The PDK used here is IHP SG13G2 with a modified .lib file: the timing, capacitance and power values were changed, while the .lef, .gds and wire RC files are unchanged. All results below are for the modified .lib, and differ from what the original PDK gives.

<file path="config.mk">
export PLATFORM = ihp-sg13g2
export DESIGN_NAME = cordic_seq_ctrl
export DESIGN_NICKNAME = d
export VERILOG_FILES = /design/src/rtl/cordic_seq_ctrl.sv
export SDC_FILE = /design/constraint.sdc
export NUM_CORES = 1
export LEC_CHECK = 0
export BUFFER_PORTS_ARGS = -buffer_cell sg13g2_buf_2
export CORE_UTILIZATION = 55
export DETAILED_ROUTE_END_ITERATION = 10
export LIB_FILES = /design/modified/sg13g2_stdcell_typ_1p20V_25C.lib
export PLACE_DENSITY = 0.82
export SLEW_MARGIN = 20
export SYNTH_ARGS = -nofsm -noshare
export SYNTH_HDL_FRONTEND = slang
export SYNTH_SLANG_ARGS = --single-unit
</file>
<file path="constraint.sdc">
create_clock -name clk -period 2.85 [get_ports clk]
set_clock_uncertainty 0.1 [all_clocks]
set_input_delay 0.4275 -clock clk [delete_from_list [all_inputs] [get_ports clk]]
set_output_delay 0.4275 -clock clk [all_outputs]
set_load 0.02 [all_outputs]
</file>
<file path="src/rtl/cordic_seq_ctrl.sv">
// Rotation-mode CORDIC sequencer: one shared 16-bit add/sub, three cycles per micro-rotation.
// Latency: done pulses 3*ITER+1 cycles after the cycle in which start is asserted.
// No backpressure: start is ignored while busy; x/y/z outputs are qualified by done.
module cordic_seq_ctrl #(
  parameter int ITER = 12
) (
  input  logic        clk,
  input  logic        rst_n,
  input  logic        start,
  input  logic [15:0] x_in,
  input  logic [15:0] y_in,
  input  logic [15:0] z_in,
  output logic        busy,
  output logic        done,
  output logic [15:0] x_out,
  output logic [15:0] y_out,
  output logic [15:0] z_out
);

  typedef enum logic [2:0] {
    IDLE  = 3'd0,
    UPD_X = 3'd1,
    UPD_Y = 3'd2,
    UPD_Z = 3'd3,
    DONE  = 3'd4
  } state_t;

  localparam logic [3:0] LAST_IDX = 4'(ITER - 1);

  state_t             state;
  logic [3:0]         idx;
  logic [15:0]        x_r;
  logic [15:0]        y_r;
  logic [15:0]        z_r;
  logic [15:0]        tmp_r;

  logic               z_neg;
  logic signed [15:0] x_sh;
  logic signed [15:0] y_sh;
  logic [15:0]        atan_val;
  logic [15:0]        add_a;
  logic [15:0]        add_b;
  logic               add_sub;
  logic [15:0]        add_sum;

  // Direction comes from the sign of z, which only moves at the end of UPD_Z.
  assign z_neg = z_r[15];
  assign x_sh  = $signed(x_r) >>> idx;
  assign y_sh  = $signed(y_r) >>> idx;

  // Arctangent table, atan(2^-i) scaled so that 2^15 represents pi.
  always_comb begin
    atan_val = 16'd0;
    case (idx)
      4'd0:    atan_val = 16'd8192;
      4'd1:    atan_val = 16'd4836;
      4'd2:    atan_val = 16'd2555;
      4'd3:    atan_val = 16'd1297;
      4'd4:    atan_val = 16'd651;
      4'd5:    atan_val = 16'd326;
      4'd6:    atan_val = 16'd163;
      4'd7:    atan_val = 16'd81;
      4'd8:    atan_val = 16'd41;
      4'd9:    atan_val = 16'd20;
      4'd10:   atan_val = 16'd10;
      4'd11:   atan_val = 16'd5;
      4'd12:   atan_val = 16'd3;
      4'd13:   atan_val = 16'd1;
      4'd14:   atan_val = 16'd1;
      default: atan_val = 16'd0;
    endcase
  end

  // Operand mux for the single shared adder; subtract is a + ~b + 1.
  always_comb begin
    add_a   = x_r;
    add_b   = y_sh;
    add_sub = ~z_neg;
    case (state)
      UPD_X: begin
        add_a   = x_r;
        add_b   = y_sh;
        add_sub = ~z_neg;
      end
      UPD_Y: begin
        add_a   = y_r;
        add_b   = x_sh;
        add_sub = z_neg;
      end
      UPD_Z: begin
        add_a   = z_r;
        add_b   = atan_val;
        add_sub = ~z_neg;
      end
      default: begin
        add_a   = x_r;
        add_b   = y_sh;
        add_sub = ~z_neg;
      end
    endcase
    add_sum = add_a + (add_b ^ {16{add_sub}}) + {15'd0, add_sub};
  end

  // Sequencer FSM with datapath registers and registered busy/done.
  always_ff @(posedge clk or negedge rst_n) begin
    if (!rst_n) begin
      state <= IDLE;
      idx   <= 4'd0;
      x_r   <= 16'd0;
      y_r   <= 16'd0;
      z_r   <= 16'd0;
      tmp_r <= 16'd0;
      busy  <= 1'b0;
      done  <= 1'b0;
    end else begin
      done <= 1'b0;
      case (state)
        IDLE, DONE: begin
          if (start) begin
            x_r   <= x_in;
            y_r   <= y_in;
            z_r   <= z_in;
            idx   <= 4'd0;
            busy  <= 1'b1;
            state <= UPD_X;
          end else begin
            busy  <= 1'b0;
            state <= IDLE;
          end
        end
        UPD_X: begin
          // x update is parked in tmp so UPD_Y still sees the old x.
          tmp_r <= add_sum;
          state <= UPD_Y;
        end
        UPD_Y: begin
          y_r   <= add_sum;
          state <= UPD_Z;
        end
        UPD_Z: begin
          x_r <= tmp_r;
          z_r <= add_sum;
          if (idx == LAST_IDX) begin
            busy  <= 1'b0;
            done  <= 1'b1;
            state <= DONE;
          end else begin
            idx   <= idx + 4'd1;
            state <= UPD_X;
          end
        end
        default: begin
          busy  <= 1'b0;
          state <= IDLE;
        end
      endcase
    end
  end

  assign x_out = x_r;
  assign y_out = y_r;
  assign z_out = z_r;

endmodule
</file>
<file path="ihp-sg13g2_excerpts/config.mk">
# Some lines of ihp-sg13g2/config.mk
# The design's config.mk overrides what is set with ?=.
export DONT_USE_CELLS += \
sg13g2_lgcp_1 \
sg13g2_sighold \
sg13g2_slgcp_1 \
sg13g2_dfrbp_2
export IO_PLACER_V ?= Metal2
export IO_PLACER_H ?= Metal3
export MIN_ROUTING_LAYER    ?= Metal2
export MAX_ROUTING_LAYER    ?= Metal5
</file>
<file path="ihp-sg13g2_excerpts/tech.lef">
# Some lines of ihp-sg13g2/lef/sg13g2_tech.lef
LAYER Metal2
  TYPE ROUTING ;
  DIRECTION VERTICAL ;
  PITCH 0.48 ;
  WIDTH 0.20 ;
END Metal2
LAYER Metal3
  TYPE ROUTING ;
  DIRECTION HORIZONTAL ;
  PITCH 0.42 ;
  WIDTH 0.20 ;
END Metal3
LAYER Metal4
  TYPE ROUTING ;
  DIRECTION VERTICAL ;
  PITCH 0.48 ;
  WIDTH 0.20 ;
END Metal4
LAYER Metal5
  TYPE ROUTING ;
  DIRECTION HORIZONTAL ;
  PITCH 0.42 ;
  WIDTH 0.20 ;
END Metal5
# Some lines of ihp-sg13g2/lef/sg13g2_stdcell.lef
SITE CoreSite
  CLASS CORE ;
  SIZE 0.48 BY 3.78 ;
END CoreSite
</file>
<file path="ihp-sg13g2_excerpts/setRC.tcl">
# Some lines of ihp-sg13g2/setRC.tcl
# kohm/um and pF/um, for estimates until the routed wires are extracted.
set_layer_rc -layer Metal2 -resistance 2.53519E-03 -capacitance 1.69121E-04
set_layer_rc -layer Metal3 -resistance 1.54329E-03 -capacitance 1.82832E-04
set_layer_rc -layer Metal4 -resistance 6.31424E-04 -capacitance 1.66454E-04
set_layer_rc -layer Metal5 -resistance 6.84051E-04 -capacitance 8.57431E-05
set_wire_rc -signal -resistance 2.07259E-03 -capacitance 1.73072E-04
set_wire_rc -clock -resistance 2.48603E-03 -capacitance 1.44812E-04
</file>
<file path="ihp-sg13g2_excerpts/modified/cells.lib">
/* modified .lib: these are not the original PDK's values */
/* Excerpt of the modified library that the flow read. It holds, for a selection of cell families,
   the type with the most total area after synthesis. It also covers part of the worst setup path
   after layout. Delay tables are given for some arcs of that path, cut to the rows and columns near
   its slews and loads. Further tables are examples, with their first few index points only. Other
   cells, attributes and tables are omitted. */
/* /design/modified/sg13g2_stdcell_typ_1p20V_25C.lib (modified) */
library (sg13g2_stdcell_typ_1p20V_25C) {
  delay_model : table_lookup;
  capacitive_load_unit (1,pf);
  leakage_power_unit : "1pW";
  time_unit : "1ns";
  voltage_unit : "1V";
  nom_voltage : 1.2;
  power_lut_template (POWER_7x7ds1) {
    variable_1 : input_transition_time;
    variable_2 : total_output_net_capacitance;
  }
  lu_table_template (TIMING_DELAY_7x7ds1) {
    variable_1 : input_net_transition;
    variable_2 : total_output_net_capacitance;
  }
  power_lut_template (passive_POWER_7x1ds1) {
    variable_1 : input_transition_time;
  }
  cell (sg13g2_a21oi_1) {
    area : 9.072;
    cell_leakage_power : 42.3565;
    pin (Y) {
      direction : "output";
      function : "!((A1*A2)+B1)";
      max_capacitance : 0.3;
    }
    pin (A1) {
      direction : "input";
      capacitance : 0.00280295;
    }
    pin (A2) {
      direction : "input";
      capacitance : 0.00283603;
    }
    pin (B1) {
      direction : "input";
      capacitance : 0.00267681;
    }
  }
  cell (sg13g2_a21oi_2) {
    area : 14.5152;
    pin (Y) {
      direction : "output";
      function : "!((A1*A2)+B1)";
      max_capacitance : 0.6;
      timing () {
        related_pin : "A1";
        timing_sense : negative_unate;
        timing_type : combinational;
        cell_rise (TIMING_DELAY_7x7ds1) {
          index_1 ("0.0186, 0.0966, 0.174");
          index_2 ("0.001, 0.0468");
          values ( \
            "0.0409816, 0.171379", \
            "0.064606, 0.202457", \
            "0.07703, 0.2285" \
          );
        }
      }
    }
    pin (A1) {
      direction : "input";
      capacitance : 0.00540613;
    }
    pin (A2) {
      direction : "input";
      capacitance : 0.00565466;
    }
    pin (B1) {
      direction : "input";
      capacitance : 0.0052453;
    }
  }
  cell (sg13g2_and2_1) {
    area : 9.072;
    cell_leakage_power : 71.5572;
    pin (X) {
      direction : "output";
      function : "(A*B)";
      max_capacitance : 0.3;
    }
    pin (A) {
      direction : "input";
      capacitance : 0.00312735;
    }
    pin (B) {
      direction : "input";
      capacitance : 0.00311943;
    }
  }
  cell (sg13g2_and3_1) {
    area : 12.7008;
    pin (X) {
      direction : "output";
      function : "(A*B*C)";
      max_capacitance : 0.3;
      timing () {
        related_pin : "B";
        timing_sense : positive_unate;
        timing_type : combinational;
        cell_fall (TIMING_DELAY_7x7ds1) {
          index_1 ("0.0186, 0.0966");
          index_2 ("0.001, 0.0234, 0.039");
          values ( \
            "0.0577788, 0.108504, 0.139528", \
            "0.0901982, 0.141845, 0.172896" \
          );
        }
      }
    }
    pin (A) {
      direction : "input";
      capacitance : 0.00311894;
    }
    pin (B) {
      direction : "input";
      capacitance : 0.00309272;
    }
    pin (C) {
      direction : "input";
      capacitance : 0.00310265;
    }
  }
  cell (sg13g2_buf_1) {
    area : 7.2576;
    cell_leakage_power : 72.8092;
    pin (X) {
      direction : "output";
      function : "A";
      max_capacitance : 0.3;
    }
    pin (A) {
      direction : "input";
      capacitance : 0.0024671;
    }
  }
  cell (sg13g2_buf_8) {
    area : 23.5872;
    pin (X) {
      direction : "output";
      function : "A";
      max_capacitance : 2.4;
      timing () {
        related_pin : "A";
        timing_sense : positive_unate;
        timing_type : combinational;
        cell_rise (TIMING_DELAY_7x7ds1) {
          index_1 ("0.0186, 0.0966, 0.174");
          index_2 ("0.001, 0.1872, 0.312");
          values ( \
            "0.0474898, 0.109404, 0.146691", \
            "0.0796267, 0.142541, 0.179701", \
            "0.100535, 0.165118, 0.202198" \
          );
        }
      }
    }
    pin (A) {
      direction : "input";
      capacitance : 0.0093367;
    }
  }
  cell (sg13g2_dfrbpq_1) {
    area : 48.9888;
    cell_leakage_power : 214.417;
    pin (Q) {
      direction : "output";
      function : "IQ";
      max_capacitance : 0.3;
    }
    pin (CLK) {
      direction : "input";
      capacitance : 0.00288047;
      internal_power () {
        rise_power (passive_POWER_7x1ds1) {
          index_1 ("0.0186, 0.0966");
          values ( \
            "0.0157969, 0.0152445" \
          );
        }
      }
    }
    pin (D) {
      direction : "input";
      capacitance : 0.0014764;
    }
    pin (RESET_B) {
      direction : "input";
      capacitance : 0.00529013;
    }
    ff (IQ,IQN) {
      clear : "RESET_B'";
      clocked_on : "CLK";
      next_state : "D";
    }
  }
  cell (sg13g2_dfrbpq_2) {
    area : 50.8032;
    pin (Q) {
      direction : "output";
      function : "IQ";
      max_capacitance : 0.6;
      timing () {
        related_pin : "CLK";
        timing_sense : non_unate;
        timing_type : rising_edge;
        cell_rise (TIMING_DELAY_7x7ds1) {
          index_1 ("0.0186, 0.0966");
          index_2 ("0.001, 0.0468");
          values ( \
            "0.127284, 0.181826", \
            "0.155821, 0.210357" \
          );
        }
      }
    }
    pin (CLK) {
      direction : "input";
      capacitance : 0.00289022;
    }
    pin (D) {
      direction : "input";
      capacitance : 0.00148021;
    }
    pin (RESET_B) {
      direction : "input";
      capacitance : 0.00533595;
    }
    ff (IQ,IQN) {
      clear : "RESET_B'";
      clocked_on : "CLK";
      next_state : "D";
    }
  }
  cell (sg13g2_inv_1) {
    area : 5.4432;
    cell_leakage_power : 27.0914;
    pin (Y) {
      direction : "output";
      function : "!(A)";
      max_capacitance : 0.3;
      timing () {
        related_pin : "A";
        timing_sense : negative_unate;
        timing_type : combinational;
        cell_rise (TIMING_DELAY_7x7ds1) {
          index_1 ("0.0186, 0.0966");
          index_2 ("0.001, 0.0234, 0.039");
          values ( \
            "0.0195365, 0.0806521, 0.12173", \
            "0.0378417, 0.12101, 0.163725" \
          );
        }
      }
    }
    pin (A) {
      direction : "input";
      capacitance : 0.00301082;
    }
  }
  cell (sg13g2_mux2_1) {
    area : 18.144;
    cell_leakage_power : 167.511;
    pin (X) {
      direction : "output";
      function : "(!S*A0)+(S*A1)";
      max_capacitance : 0.3;
      timing () {
        related_pin : "A0";
        timing_sense : positive_unate;
        timing_type : combinational;
        cell_rise (TIMING_DELAY_7x7ds1) {
          index_1 ("0.0186, 0.0966");
          index_2 ("0.001, 0.0234");
          values ( \
            "0.049768, 0.0942547", \
            "0.0721395, 0.116836" \
          );
        }
      }
      internal_power () {
        related_pin : "S";
        rise_power (POWER_7x7ds1) {
          index_1 ("0.0186, 0.0966");
          index_2 ("0.001, 0.0234");
          values ( \
            "0.0158843, 0.0165504", \
            "0.0157245, 0.0163568" \
          );
        }
      }
    }
    pin (A0) {
      direction : "input";
      capacitance : 0.0025303;
    }
    pin (A1) {
      direction : "input";
      capacitance : 0.002625;
    }
    pin (S) {
      direction : "input";
      capacitance : 0.00459578;
    }
  }
  cell (sg13g2_nand2_1) {
    area : 7.2576;
    cell_leakage_power : 46.31;
    pin (Y) {
      direction : "output";
      function : "!(A*B)";
      max_capacitance : 0.3;
    }
    pin (A) {
      direction : "input";
      capacitance : 0.00389601;
    }
    pin (B) {
      direction : "input";
      capacitance : 0.00402046;
    }
  }
  cell (sg13g2_nand3b_1) {
    area : 12.7008;
    pin (Y) {
      direction : "output";
      function : "!(!A_N*B*C)";
      max_capacitance : 0.3;
      timing () {
        related_pin : "A_N";
        timing_sense : positive_unate;
        timing_type : combinational;
        cell_fall (TIMING_DELAY_7x7ds1) {
          index_1 ("0.0186, 0.0966, 0.174, 0.3294");
          index_2 ("0.001, 0.0234");
          values ( \
            "0.0517807, 0.145559", \
            "0.0732421, 0.167033", \
            "0.0864498, 0.180291", \
            "0.105428, 0.199156" \
          );
        }
      }
    }
    pin (A_N) {
      direction : "input";
      capacitance : 0.00300046;
    }
    pin (B) {
      direction : "input";
      capacitance : 0.00401367;
    }
    pin (C) {
      direction : "input";
      capacitance : 0.00403628;
    }
  }
  cell (sg13g2_nor2_1) {
    area : 7.2576;
    cell_leakage_power : 65.5096;
    pin (Y) {
      direction : "output";
      function : "!(A+B)";
      max_capacitance : 0.3;
    }
    pin (A) {
      direction : "input";
      capacitance : 0.00364882;
    }
    pin (B) {
      direction : "input";
      capacitance : 0.00350287;
    }
  }
  cell (sg13g2_nor2b_2) {
    area : 12.7008;
    pin (Y) {
      direction : "output";
      function : "!(A+!B_N)";
      max_capacitance : 0.6;
      timing () {
        related_pin : "B_N";
        timing_sense : positive_unate;
        timing_type : combinational;
        cell_rise (TIMING_DELAY_7x7ds1) {
          index_1 ("0.0186, 0.0966, 0.174");
          index_2 ("0.001, 0.0468");
          values ( \
            "0.080914, 0.220401", \
            "0.120082, 0.259691", \
            "0.146085, 0.286511" \
          );
        }
      }
    }
    pin (A) {
      direction : "input";
      capacitance : 0.00680598;
    }
    pin (B_N) {
      direction : "input";
      capacitance : 0.00321656;
    }
  }
  cell (sg13g2_o21ai_1) {
    area : 9.072;
    cell_leakage_power : 100.046;
    pin (Y) {
      direction : "output";
      function : "!((A1+A2)*B1)";
      max_capacitance : 0.3;
      timing () {
        related_pin : "A1";
        timing_sense : negative_unate;
        timing_type : combinational;
        cell_fall (TIMING_DELAY_7x7ds1) {
          index_1 ("0.174, 0.3294");
          index_2 ("0.001, 0.0234");
          values ( \
            "0.0746054, 0.171227", \
            "0.0925201, 0.211276" \
          );
        }
      }
      internal_power () {
        related_pin : "B1";
        rise_power (POWER_7x7ds1) {
          index_1 ("0.0186, 0.0966");
          index_2 ("0.001, 0.0234");
          values ( \
            "0.0017434, 0.00227209", \
            "0.00158552, 0.00202911" \
          );
        }
      }
    }
    pin (A1) {
      direction : "input";
      capacitance : 0.00337155;
    }
    pin (A2) {
      direction : "input";
      capacitance : 0.0033406;
    }
    pin (B1) {
      direction : "input";
      capacitance : 0.00320963;
    }
  }
  cell (sg13g2_or3_1) {
    area : 12.7008;
    cell_leakage_power : 85.3461;
    pin (X) {
      direction : "output";
      function : "(A+B+C)";
      max_capacitance : 0.3;
      timing () {
        related_pin : "B";
        timing_sense : positive_unate;
        timing_type : combinational;
        cell_fall (TIMING_DELAY_7x7ds1) {
          index_1 ("0.0186, 0.0966");
          index_2 ("0.001, 0.0234");
          values ( \
            "0.0999235, 0.158413", \
            "0.121892, 0.180591" \
          );
        }
      }
    }
    pin (A) {
      direction : "input";
      capacitance : 0.00236075;
    }
    pin (B) {
      direction : "input";
      capacitance : 0.00230014;
    }
    pin (C) {
      direction : "input";
      capacitance : 0.0021868;
    }
  }
  cell (sg13g2_xnor2_1) {
    area : 14.5152;
    cell_leakage_power : 91.5405;
    pin (Y) {
      direction : "output";
      function : "!(A^B)";
      max_capacitance : 0.3;
      timing () {
        related_pin : "A";
        timing_sense : non_unate;
        timing_type : combinational;
        cell_rise (TIMING_DELAY_7x7ds1) {
          index_1 ("0.0186, 0.0966");
          index_2 ("0.001, 0.0234, 0.039");
          values ( \
            "0.0353575, 0.12117, 0.179626", \
            "0.0532596, 0.142079, 0.200771" \
          );
        }
      }
    }
    pin (A) {
      direction : "input";
      capacitance : 0.00562179;
    }
    pin (B) {
      direction : "input";
      capacitance : 0.00508831;
    }
  }
}
</file>
# results with the modified .lib
Word level (Yosys, flattened, before mapping)
Memory sizes are Yosys's and may differ from the RTL's.
Index checks and enable logic that the tools add are counted.
Word-level totals
  flip-flop bits (word level): 73
  bits in read-only memories: 224
  word-level logic and storage cells: 54
  memories: 1
Memories
  (no name shown): depth 16, bits a word 14, read ports 1, clocked after memory_dff 0, write ports 0, line 54  | case (idx)
Operators by class
  $add $sub $neg: 3
  equality and inequality tests: 8
  shift-type cells: 2
  mux-type cells: 20
  bitwise logic cells: 3
  reductions and logical operators: 9
Operator list (number)
  $pmux W16 S2: 5
  $mux W16: 3
  $sshr A16 B4 Y16: 2
  $add A16 B1 Y16: 1
  $add A16 B16 Y16: 1
  $xor A16 B16 Y16: 1
  $pmux W3 S4: 1
  $mux W4: 2
  $pmux W4 S2: 1
  $eq A3 B2 Y1 const B: 2
  $mux W1: 6
  $ne A2 B2 Y1 const B: 3
  $reduce_and A2 Y1: 3
  $add A4 B1 Y4 const B: 1
  $eq A4 B4 Y1 const B: 1
  $reduce_bool A2 Y1: 2
  $reduce_or A2 Y1: 2
  $eq A3 B1 Y1 const B: 1
  $eq A3 B3 Y1 const B: 1
  $logic_not A3 Y1: 1
  $mux W3: 1
  $pmux W1 S3: 1
  $reduce_and A3 Y1: 1
  $not A1 Y1: 2

Logic depth before layout (Yosys ltp)
  depth in word-level cells: 6
  gate-level depth with buffers: 19

Worst setup path before layout
OpenSTA, ideal clock, no wires.
  path kind: flip-flop to flip-flop
  start: register, netlist name done
  end: register y_r[15] (netlist: y_out[15])
  library setup time: 0.094 ns
  arrival: 2.021 ns
  data required time: 2.656 ns
  path slack: 0.636 ns
  cell stages (with the launch flop): 18
  path buffers: 2
  period minus slack after synthesis: 2.214 ns
  cells stage by stage: dfrbpq_1 -> nand2b_1 -> buf_4 -> nor2_2 -> buf_4 -> mux2_1 -> mux4_1 -> a221oi_1 -> xnor2_1 -> nor2_1 -> nor3_2 -> nor2_1 -> a221oi_1 -> a22oi_1 -> nand3b_1 -> a21o_1 -> nor3_2 -> o21ai_1
RTL lines
  end signal: assignment: line 121  | y_r <= y_in;
  end signal: assignment: line 137  | y_r <= add_sum;
  end: declaration: line 33  | logic [15:0] y_r;

Worst setup path in the final report
  start: register state[1]
  end: register z_r[14] (netlist: z_out[14])
On the way
  longest elaborated chain between the ends: 6
Ends and longest elaborated chain
  start: declaration: line 30  | state_t state;
  start signal: assignment: line 107  | state <= IDLE;
  start signal: assignment: line 125  | state <= UPD_X;
  start signal: assignment: line 128  | state <= IDLE;
  $eq A3 B2 Y1 (on tied branches): line 79, 117
  $pmux W16 S2 / $mux W1 (equally long branches)
  $xor A16 B16 Y16: line 101  | add_sum = add_a + (add_b ^ {16{add_sub}}) + {15'd0, add_sub};
  $add A16 B16 Y16: line 101
  $add A16 B1 Y16: line 101
  $pmux W16 S2: line 117  | case (state)
  end signal: assignment: line 122  | z_r <= z_in;
  end signal: assignment: line 142  | z_r <= add_sum;
  end: declaration: line 34  | logic [15:0] z_r;
Parallel ways exist; a longest one is shown, timed or not.
A chain may end at the register's enable or synchronous reset.

Cells and area after synthesis, for the excerpt's cell types
Cells by type
  dfrbpq_1: number 72, area of all instances 3527.2 um2
  mux2_1: number 50, area of all instances 907.2 um2
  o21ai_1: number 98, area of all instances 889.1 um2
  nand2_1: number 100, area of all instances 725.8 um2
  a21oi_1: number 59, area of all instances 535.2 um2
  xnor2_1: number 35, area of all instances 508.0 um2
  nor2_1: number 54, area of all instances 391.9 um2
  buf_1: number 52, area of all instances 377.4 um2
  and2_1: number 20, area of all instances 181.4 um2
  inv_1: number 24, area of all instances 130.6 um2
  or3_1: number 9, area of all instances 114.3 um2
  nand3b_1: number 6, area of all instances 76.2 um2
  buf_8: number 3, area of all instances 70.8 um2
  and3_1: number 4, area of all instances 50.8 um2
  nor2b_2: number 2, area of all instances 25.4 um2
  a21oi_2: number 1, area of all instances 14.5 um2
  other types (22): number 233, area of all instances 2878.0 um2
  total: number 822, area of all instances 11403.8 um2

Worst setup path after layout, arc by arc
Loads are pin plus wire capacitance. Wire resistance can move a delay away from a plain table lookup.
Start of the path
  path kind: flip-flop to flip-flop
  clock arrival at the launching flip-flop: 0.2504 ns
Arcs
  dfrbpq_2: pins CLK->Q, edges rise->rise, wire delay to the input 0.0000 ns, input transition 0.0222 ns, load 0.0308 pF, arc delay 0.1639 ns
  nor2b_2: pins B_N->Y, edges rise->rise, wire delay to the input 0.0002 ns, input transition 0.0557 ns, load 0.0282 pF, arc delay 0.1822 ns
  buf_8: pins A->X, edges rise->rise, wire delay to the input 0.0005 ns, input transition 0.1398 ns, load 0.0493 pF, arc delay 0.1073 ns
  buf_1: pins A->X, edges rise->rise, wire delay to the input 0.0016 ns, input transition 0.0352 ns, load 0.0216 pF, arc delay 0.0996 ns
  a221oi_1: pins B1->Y, edges rise->fall, wire delay to the input 0.0000 ns, input transition 0.0809 ns, load 0.0034 pF, arc delay 0.0788 ns
  or3_1: pins B->X, edges fall->fall, wire delay to the input 0.0000 ns, input transition 0.0719 ns, load 0.0043 pF, arc delay 0.1236 ns
  and3_1: pins B->X, edges fall->fall, wire delay to the input 0.0000 ns, input transition 0.0293 ns, load 0.0088 pF, arc delay 0.0800 ns
  a22oi_1: pins A1->Y, edges fall->rise, wire delay to the input 0.0001 ns, input transition 0.0338 ns, load 0.0157 pF, arc delay 0.1407 ns
  a221oi_1: pins B2->Y, edges rise->fall, wire delay to the input 0.0001 ns, input transition 0.1633 ns, load 0.0113 pF, arc delay 0.1434 ns
  nand3b_1: pins A_N->Y, edges fall->fall, wire delay to the input 0.0001 ns, input transition 0.1305 ns, load 0.0074 pF, arc delay 0.1060 ns
  a221oi_1: pins A1->Y, edges fall->rise, wire delay to the input 0.0000 ns, input transition 0.0653 ns, load 0.0135 pF, arc delay 0.2269 ns
  o21ai_1: pins A1->Y, edges rise->fall, wire delay to the input 0.0002 ns, input transition 0.2191 ns, load 0.0052 pF, arc delay 0.0990 ns
  buf_2: pins A->X, edges fall->fall, wire delay to the input 0.0000 ns, input transition 0.0592 ns, load 0.0274 pF, arc delay 0.0980 ns
  a221oi_1: pins B2->Y, edges fall->rise, wire delay to the input 0.0008 ns, input transition 0.0464 ns, load 0.0125 pF, arc delay 0.2119 ns
  a22oi_1: pins A2->Y, edges rise->fall, wire delay to the input 0.0002 ns, input transition 0.2075 ns, load 0.0082 pF, arc delay 0.1379 ns
  nand3b_1: pins A_N->Y, edges fall->fall, wire delay to the input 0.0001 ns, input transition 0.0872 ns, load 0.0222 pF, arc delay 0.1594 ns
  a21oi_2: pins A1->Y, edges fall->rise, wire delay to the input 0.0004 ns, input transition 0.1387 ns, load 0.0293 pF, arc delay 0.1609 ns
  or4_1: pins B->X, edges rise->rise, wire delay to the input 0.0005 ns, input transition 0.1424 ns, load 0.0071 pF, arc delay 0.1121 ns
  nand3_1: pins C->Y, edges rise->fall, wire delay to the input 0.0001 ns, input transition 0.0345 ns, load 0.0081 pF, arc delay 0.0720 ns
At the end point
  arrival: 2.7591 ns
  data required time: 2.9006 ns
  path slack: 0.1415 ns

# results with the modified .lib
==> flow_summary.ini <==
[status]
run_status = finished, violations left
violations = max-fanout violations

[sta]
setup_viol = 0
post-route-period-util = 0.950
tns_ns = 0
worst_pin_slew_ns = 0.815
slew_headroom = 0.675
drv_fanout = 1
timing.hold.ws_ns = 0.110
drv_slew = 0
fin_crit_ns = 2.71
max_freq_mhz = 369
hold_violations = 0

[floorplanning]
tapCellCount = 0
dieArea_sq_um = 32000
num_rows = 37
die_w_um = 179
ios = 101
core_sq_um = 20100
initial_core_util = 0.568
die_h_um = 179

[setup_path]
path_cells = nor2b_2 -> buf_8 -> buf_1 -> a221oi_1 -> or3_1 -> and3_1 -> a22oi_1 -> a221oi_1 -> nand3b_1 -> a221oi_1 -> o21ai_1 -> buf_2 -> a221oi_1 -> a22oi_1 -> nand3b_1 -> a21oi_2 -> or4_1 -> nand3_1
r2r_slack_ns = 0.14
cp_common_cell = a221oi_1
cp-end-kind = flop
start_kind = flop
arrival_ns = 2.76
cp.required_ns = 2.90
cp_slowest_cell = a221oi_1
crit_fanout = 8
path_class = reg2reg
slowest_delay_ns = 0.23

[global_route]
antenna_found_initial = 0
grt_max_degree = 17
grt_use_total = 0.124
grt.overflow.total = 0
grt_pass1_wl_um = 45300
grt_pass1_vias = 6566

[detailed_routing]
wirelength_um = 29700
wl_per_cell_um = 29.8
route.vias.total = 6996
first_pass_iters = 5
ant_nets = 0
drt_iter0_markers = 738
drc = 0
routed_via_density = 7.02

[layout]
fin_nets = 1042
diodes = 0
regArea_sq_um = 3530
drive_above_1_share = 0.147
fillers = 1013
multi_input_comb_area_sq_um = 7070
syn2layout_area_growth_pct = 17.5

[min_path]
min_path_type = reg2reg

[synthesis]
ys.flop_type = dfrbpq_1
ys_seq_area_frac = 0.309
syn-cell-area_sq_um = 11400
synth_nets = 873
ys_ff_latch = 72
synth_top_area_frac = 0.309
synth_warnings = 1
synth_cell_types = 38
synth_area_leader_cell = dfrbpq_1
syn_avg_cell_area_sq_um = 13.9
yosys.cell_count.top_type = nand2_1
yosys-top-cells-area = dfrbpq_1 (31%), mux2_1 (8.0%), o21ai_1 (7.8%), nand2_1 (6.4%), a21oi_1 (4.7%)
netlist_top_cells_count = nand2_1 (100), o21ai_1 (98), dfrbpq_1 (72), a21oi_1 (59), nor2_1 (54)
synth_cells = 822

[placed_design]
port_buffers = 100
post-dp-hpwl_um = 23500
gp_congestion = 0.566

[cts]
cts_buffer_depth = 2
cts_hold_buf = 0
cts_tree = built
cts_made_buffers = 17
htreeDepth = 4
clkTransAtPathRegs_ns = 0.02
clkSinkCount = 72
clkLatencyLatePin_ns = 0.26
root_buffer = buf_8

[run]
drv_cap = 0
-- cell usage in the layout (no fill, tap or decap), types with 3 or more instances in the layout --
| cell type | Yosys | layout |
|---|---|---|
| nand2_1 | 100 | 100 |
| nor3_2 | 5 | 5 |
| or2_1 | 8 | 8 |
| xnor2_1 | 35 | 35 |
| a21o_1 | 18 | 18 |
| mux2_1 | 50 | 50 |
| or4_1 | 3 | 3 |
| a22oi_1 | 39 | 39 |
| or3_1 | 9 | 9 |
| buf_1 | 52 | 109 |
| mux4_1 | 11 | 11 |
| a21oi_1 | 59 | 59 |
| nor3_1 | 17 | 17 |
| nand4_1 | 7 | 7 |
| xor2_1 | 4 | 4 |
| inv_1 | 24 | 32 |
| nor2_1 | 54 | 54 |
| nand3_1 | 28 | 28 |
| and2_1 | 20 | 20 |
| o21ai_1 | 98 | 98 |
| and3_1 | 4 | 4 |
| nand3b_1 | 6 | 6 |
| nand2b_1 | 17 | 17 |
| dfrbpq_1 | 72 | 71 |
| a221oi_1 | 23 | 23 |
| nor4_1 | 7 | 6 |
| buf_8 | 3 | 4 |
| buf_2 | 5 | 110 |
| buf_16 | 0 | 16 |
| nor2b_1 | 20 | 20 |
-- critical path: cells and delay by family, from the launching register on --
kind,cells,cell delay (ns)
AOI/OAI and AO/OA,8,1.20
buffers and inverters,3,0.31
DFF,1,0.16
and+or+nand+nor,7,0.83
-- per-stage QoR --
stage                     std cells  cell area [sq um]   util  setup slack, ns
after floorplan                 822              11400      -            0.636
after global placement          958              12500  0.621            0.206
after detailed placement        958              12500  0.621            0.141
after CTS                       983              13300  0.660           0.0889
after global routing            997              13400  0.668          -0.0318
final                           997              13400  0.668            0.141
-- kinds of logic after synthesis --
logic type                synth area share
DFF                                  0.309
and+or+nand+nor                      0.239
xor gates and xnor gates            0.0496
buffers and inverters               0.0722
muxes                                0.116
AOI/OAI and AO/OA                    0.214
-- path summary, 6_finish.rpt --
| kind | end | cells after the start | startpoint |
|---|---|---|---|
| setup / recovery | z_out[14]$_DFFE_PN0P_ | 18 | state[1]$_DFF_PN0_ |
| hold / removal | x_out[5]$_DFFE_PN0P_ | 2 | tmp_r[5]$_DFFE_PN0P_ |
| setup reg to reg | z_out[14]$_DFFE_PN0P_ | 18 | state[1]$_DFF_PN0_ |
| hold reg to reg | x_out[5]$_DFFE_PN0P_ | 2 | tmp_r[5]$_DFFE_PN0P_ |
| max in group asynchronous | y_out[1]$_DFFE_PN0P_ | 4 | rst_n |
| min in group asynchronous | y_out[9]$_DFFE_PN0P_ | 1 | rst_n |
-- registers in the layout (all words and copies together) (netlist names) --
register and cells:
idx 4, y_out 16, tmp_r 16, state 2, x_out 16, z_out 16, done 1, busy 1
-- layout make-up --
| type | count | area share |
|---|---|---|
| flip-flops and latches | 72 | 0.263 |
| repair buffers | 222 | 0.139 |
| clock inverters | 8 | 0.00325 |
| multi-input cells | 651 | 0.527 |
| inverters | 27 | 0.0116 |
| clock buffers | 17 | 0.0559 |
-- what timing repair did --
item | in CTS | in global routing
gates resized for setup | 0 | 8
setup endpoints to repair | 0 | 16
setup buffers | 0 | 14
-- metal layers --
layer | share of wire | vias to the layer above | track usage | wire, um
Metal2 | 0.49 | 3238 | 0.314 | 14500
Metal1 | - | 3343 | - | -
Metal4 | 0.076 | 15 | 0.000985 | 2250
Metal5 | 0.0032 | - | 0 | 95
Metal3 | 0.43 | 400 | 0.194 | 12800
Power is not shown: default switching activity piles up to over one toggle a cycle in this logic, so the estimate is an artifact.
